[src/rtl/mem_arbiter.sv]
// mem_arbiter
// Round-robin arbiter sharing one synchronous single-port memory between an
// instruction-fetch port (read only) and a data port (read/write).
// Each transaction walks IDLE -> ISSUE -> RESP:
//   IDLE  : pick a winner, latch its address/we/wdata
//   ISSUE : m_en strobe for one cycle
//   RESP  : one-cycle ack to the owner; m_rdata is passed straight through
// Ports:
//   clk, reset (async, active-low)
//   i_req/i_addr -> i_rdata/i_ack          instruction-fetch requester
//   d_req/d_we/d_addr/d_wdata -> d_rdata/d_ack   data requester
//   m_en/m_we/m_addr/m_wdata, m_rdata      memory side (read data one cycle after m_en)
module mem_arbiter #(
  parameter int ADDR_WIDTH = 32,
  parameter int DATA_WIDTH = 32
) (
  input  logic                  clk,
  input  logic                  reset,
  input  logic                  i_req,
  input  logic [ADDR_WIDTH-1:0] i_addr,
  output logic [DATA_WIDTH-1:0] i_rdata,
  output logic                  i_ack,
  input  logic                  d_req,
  input  logic                  d_we,
  input  logic [ADDR_WIDTH-1:0] d_addr,
  input  logic [DATA_WIDTH-1:0] d_wdata,
  output logic [DATA_WIDTH-1:0] d_rdata,
  output logic                  d_ack,
  output logic                  m_en,
  output logic                  m_we,
  output logic [ADDR_WIDTH-1:0] m_addr,
  output logic [DATA_WIDTH-1:0] m_wdata,
  input  logic [DATA_WIDTH-1:0] m_rdata
);

  typedef enum logic [1:0] {
    IDLE  = 2'd0,
    ISSUE = 2'd1,
    RESP  = 2'd2
  } state_t;

  // Owner encoding: 0 = instruction port, 1 = data port.
  localparam logic OWN_I = 1'b0;
  localparam logic OWN_D = 1'b1;

  state_t                  state_q, state_d;
  logic                    owner_q, owner_d;
  logic                    last_owner_q, last_owner_d;
  logic                    m_we_q, m_we_d;
  logic [ADDR_WIDTH-1:0]   m_addr_q, m_addr_d;
  logic [DATA_WIDTH-1:0]   m_wdata_q, m_wdata_d;
  logic                    winner;

  always_ff @(posedge clk or negedge reset) begin
    if (!reset) begin
      state_q      <= IDLE;
      owner_q      <= OWN_I;
      // Data counts as last served so the first tie after reset goes to fetch.
      last_owner_q <= OWN_D;
      m_we_q       <= 1'b0;
      m_addr_q     <= '0;
      m_wdata_q    <= '0;
    end else begin
      state_q      <= state_d;
      owner_q      <= owner_d;
      last_owner_q <= last_owner_d;
      m_we_q       <= m_we_d;
      m_addr_q     <= m_addr_d;
      m_wdata_q    <= m_wdata_d;
    end
  end

  always_comb begin
    state_d      = state_q;
    owner_d      = owner_q;
    last_owner_d = last_owner_q;
    m_we_d       = m_we_q;
    m_addr_d     = m_addr_q;
    m_wdata_d    = m_wdata_q;

    // On a tie the port that was not served last wins.
    if (i_req && d_req) begin
      winner = ~last_owner_q;
    end else if (i_req) begin
      winner = OWN_I;
    end else begin
      winner = OWN_D;
    end

    case (state_q)
      IDLE: begin
        if (i_req || d_req) begin
          owner_d      = winner;
          last_owner_d = winner;
          state_d      = ISSUE;
          if (winner == OWN_I) begin
            m_we_d    = 1'b0;
            m_addr_d  = i_addr;
            m_wdata_d = '0;
          end else begin
            m_we_d    = d_we;
            m_addr_d  = d_addr;
            m_wdata_d = d_wdata;
          end
        end
      end
      ISSUE:   state_d = RESP;
      RESP:    state_d = IDLE;
      default: state_d = IDLE;
    endcase
  end

  // All strobes are decodes of registered state; no input feeds them.
  assign m_en    = (state_q == ISSUE);
  assign i_ack   = (state_q == RESP) && (owner_q == OWN_I);
  assign d_ack   = (state_q == RESP) && (owner_q == OWN_D);
  assign m_we    = m_we_q;
  assign m_addr  = m_addr_q;
  assign m_wdata = m_wdata_q;
  assign i_rdata = m_rdata;
  assign d_rdata = m_rdata;

endmodule

[config.mk]
export PLATFORM = ihp-sg13g2
export DESIGN_NAME = mem_arbiter
export DESIGN_NICKNAME = d
export VERILOG_FILES = /design/src/rtl/mem_arbiter.sv
export SDC_FILE = /design/constraint.sdc
export NUM_CORES = 1
export LEC_CHECK = 0
export BUFFER_PORTS_ARGS = -buffer_cell sg13g2_buf_2
export CORE_MARGIN = 30
export CORE_UTILIZATION = 45
export CTS_BUF_LIST = sg13g2_buf_2 sg13g2_buf_4 sg13g2_buf_8
export CTS_CLUSTER_SIZE = 5
export DETAILED_ROUTE_END_ITERATION = 8
export PLACE_DENSITY = 0.83
export RECOVER_POWER = 100
export REMOVE_ABC_BUFFERS = 1
export SLEW_MARGIN = 20
export SYNTH_ARGS = -nofsm -noshare
export SYNTH_HDL_FRONTEND = slang
export SYNTH_SLANG_ARGS = --single-unit
[constraint.sdc]
create_clock -name clk -period 1.3 [get_ports clk]
set_clock_uncertainty 0.2 [all_clocks]
set_input_delay 0.065 -clock clk [delete_from_list [all_inputs] [get_ports clk]]
set_output_delay 0.065 -clock clk [all_outputs]
set_load 0.05 [all_outputs]
======== After elaboration in Yosys (flattened, before gate mapping) ========
Cells that the tools add are included.
storage, ports and cells
  flip-flop bits (word level) ............. 69
  latch bits .............................. 0
  bits in writable memories ............... 0
  ROM bits ................................ 0
  input bits .............................. 133
  output and inout port bits .............. 132
  word-level logic and storage cells ...... 24
  memories kept ........................... 0
operators by class
  $add $sub $neg .......................... 0
  multipliers ............................. 0
  divide/modulo/power cells ............... 0
  magnitude comparators ................... 0
  eq/ne operators ......................... 3
  shift operators ......................... 0
  mux-type cells .......................... 7
  bitwise logic cells ..................... 2
  reductions and logical operators ........ 6
operator list
  operator            number
  $mux 32             2
  $pmux 2 s2          1
  $logic_and 1x1->1   3
  $mux 1              3
  $eq 2x1->1 const B  1
  $eq 2x2->1 const B  1
  $logic_not 2->1     1
  $mux 2              1
  $ne 2x2->1 const B  1
  $not 1->1           2
  $reduce_and 2->1    1
  $logic_or 1x1->1    1

======== Depth between registers and ports, before layout ========
  depth after elaboration ................. 3
  mapped depth ............................ 7

======== Worst setup path after synthesis ========
No wires, ideal clock.
  kind .................................... register to register
  start ................................... reg state_q[0]
  end ..................................... reg m_addr_q[10] (netlist: m_addr[10])
  data arrival time ....................... 0.709 ns
  setup slack ............................. 0.264 ns
  cell stages (with the launch flop) ...... 7
  cells stage by stage .................... dfrbpq_1 -> or2_1 -> buf_2 -> buf_8 -> buf_8 -> o21ai_1 -> nand3_1
between the ends
  cells in the longest elaborated chain, start to end .. 2
RTL lines
  item                               line  text
  from (decl)                        46    state_t state_q, state_d;
  from (signal assigned)             64    state_q <= state_d;
  $logic_not 2->1                    90    case (state_q)
  $reduce_and 2->1 (no source line)  --
  to (signal assigned)               68    m_addr_q <= m_addr_d;
  to (decl)                          50    logic [ADDR_WIDTH-1:0] m_addr_q, m_addr_d;
No other way between the ends.
A chain may end at the register's enable or synchronous reset.

======== Worst setup path in the final report ========
  start ................................... in d_req
  end ..................................... reg m_addr_q[22] (netlist: m_addr[22])
between the ends
  cells in the longest elaborated chain, start to end .. 3
RTL lines
  item               line  text
  from (decl)        23    input logic d_req,
  $logic_and 1x1->1  82    if (i_req && d_req) begin
  $mux 1             82
  $mux 32            96    if (winner == OWN_I) begin
Parallel ways exist; a longest one is shown, timed or not.

==> impl_metrics.json <==
{
  "synth_top_area_frac": 0.517,
  "cpMaxStageDelayCell": "dlygate4sd3_1",
  "rsz0062_at_grt": "no",
  "synth_comb_area_leader": "buffers and inverters",
  "syn_area_per_cell_um2": 15.6,
  "drc": 0,
  "wire_per_inst_um": 40.7,
  "max-cap-violations": 0,
  "regArea_mm2": 0.00338,
  "ctsResizeCount": 0,
  "violations": "fanout limit",
  "hold_viol": 0,
  "io_buffers": 168,
  "cp_max_fo": 8,
  "holdBufCountCts": 117,
  "fin_tns_setup_ps": 0,
  "crit_chain": "dlygate4sd3_1, buf_2, nand2_2, buf_1, buf_1, buf_1, nand4_1, nand3_1",
  "outcome": "finished with violations",
  "period_minus_slack_ps": 1250,
  "layout.cells.non_filler": 715,
  "final.fill_count": 609,
  "grt_max_degree": 17,
  "drv_fanout": 1,
  "ir_drop_mv": 16.5,
  "die_w_um": 181,
  "fin_nets": 839,
  "first_global_vias": 4482,
  "yosys.area.top_type": "dfrbpq_1",
  "row_count": 31,
  "finalCritPeriodShare": 0.963,
  "dp_cells": 555,
  "clkTransAtPathRegs_ps": 30,
  "postCtsSetupBuffers": 0,
  "synthFlopType": "dfrbpq_1",
  "cpPeakStageDelay_ps": 360,
  "core_area_mm2": 0.0141,
  "yosys.area_share.simple": 0.169,
  "gr-usage-all-layers": 0.112,
  "htreeDepth": 4,
  "antenna_found_initial": 0,
  "synth_compound_area_frac": 0.139,
  "yosys_warnings": 1,
  "min_path_type": "in -> reg",
  "die_h_um": 181,
  "ys_ff_latch": 69,
  "place.gp.congestion": 0.607,
  "cts_tree": "done",
  "area.growth.synth_to_final_pct": 57.1,
  "ys_seq_area_frac": 0.517,
  "critPathLaunch": "d_req",
  "die_area_mm2": 0.0326,
  "fin_area_mm2": 0.0103,
  "tap_cells": 0,
  "ys_top_cells_by_count": "100 x o21ai_1, 79 x buf_1, 69 x dfrbpq_1",
  "metal2_length_mm": 13.7,
  "top_layer_used": "Metal5",
  "end_kind": "flop",
  "place_hpwl_mm": 18.3,
  "num_vias": 4697,
  "ys_types": 16,
  "drt-vias-per-instance": 6.57,
  "multi_input_area_mm2": 0.00201,
  "worst_slew_pin_slew_ps": 522,
  "crit_path_start_kind": "input pin",
  "drtPass1Iterations": 4,
  "whs_ps": 87.1,
  "critPathMostFrequentCell": "buf_1",
  "cp_data_arrival_time_ps": 1270,
  "wl_metal4_mm": 2.77,
  "synth.most_common_cell": "o21ai_1",
  "r2r-start": "state_q[0]",
  "muxShareOfSynthArea": 0,
  "overflow": 0,
  "relSlewSlack": 0.792,
  "p_leak_nw": 341,
  "slew_viol_final": 0,
  "start_util": 0.465,
  "syn_inst": 418,
  "drive_above_1_share": 0.200,
  "finalSetupViolations": 0,
  "diodes": 0,
  "power_mw": 10.3,
  "cts_sinks": 69,
  "hp-start": "d_wdata[2]",
  "insertion_delay_ps": 330,
  "max_freq_mhz": 799,
  "numCtsBuffers": 17,
  "syn_area_mm2": 0.00654,
  "cp.required_ps": 1310,
  "power_density_mw_per_mm2": 1000,
  "ios": 265,
  "yosys-top-cells-area": "dfrbpq_1 52%, o21ai_1 14%, nand4_1 11%",
  "drtAntennaViolNets": 0,
  "placed_cell_area_mm2": 0.00780,
  "synth-xor-area-share": 0,
  "drt_iter0_markers": 265,
  "wirelength_mm": 29.1,
  "root_buffer": "buf_4",
  "grt_pass1_wl_mm": 39.1,
  "metal3_length_mm": 11.7,
  "worstSetupPathType": "in -> reg",
  "clock_path_buffers": 2
}
per-layer routing:
layer,track usage,up-vias
Metal3,0.161,357
Metal2,0.265,2241
Metal5,0.0145,-
Metal4,0.0210,57
Metal1,-,2042
layout make-up:
cell class / count / share of cell area
sequential: 69 / 0.329
inverter: 36 / 0.0191
multi-input combinational: 208 / 0.196
clock inverter: 11 / 0.00583
timing repair buffer: 374 / 0.412
clock buffer: 17 / 0.0382
critical path, delay by kind of cell:
| kind | cells | cell delay (ps) |
|---|---|---|
| buf+inv | 5 | 900 |
| simple gates | 3 | 310 |
stage by stage:
stage	setup WS (ps)	utilization
after floorplan	-1100	-
after global placement	174	0.554
after detailed placement	118	0.555
after CTS	89.6	0.723
after global routing	6.47	0.730
final	47.9	0.730
cells by family after synthesis:
kind of cell,Yosys count
buffers and inverters,141
AOI/OAI and AO/OA,100
and+or+nand+nor,108
DFF,69
report_power, final:
part | internal [mW] | switching (mW)
logic | 1.26 | 3.10
clock network | 0.952 | 0.598
registers | 4.09 | 0.324
total | 6.30 | 4.02
state kept, by name (all words and copies together), names as in the netlist:
signal	flops
owner_q	1
last_owner_q	1
m_addr	32
m_we	1
state_q	2
m_wdata	32
final timing paths:
| check | endpoint | slack (ps) | depth (start not counted) |
|---|---|---|---|
| worst max-delay path | m_addr[22] | 50 | 8 |
| worst min-delay path | m_wdata[2] | 90 | 4 |
| worst max register to register | m_addr[7] | 60 | 5 |
| worst min register to register | m_wdata[6] | 90 | 2 |
| max in group asynchronous | m_wdata[11] | 220 | 4 |
| min in group asynchronous | m_addr[2] | 320 | 3 |
layout by cell type (no fill, tap or decap), drive strengths merged:
| cell | Yosys | layout |
|---|---|---|
| inv | 36 | 47 |
| o21ai | 100 | 100 |
| nor2 | 3 | 3 |
| nand3 | 34 | 34 |
| nand2 | 1 | 1 |
| nor2b | 2 | 2 |
| nand4 | 64 | 64 |
| nor3 | 2 | 2 |
| dlygate4sd3 | 0 | 132 |
| buf | 105 | 259 |
| or2 | 1 | 1 |
| dfrbpq | 69 | 69 |
| nand2b | 1 | 1 |
(Power assumes the default switching activity.)
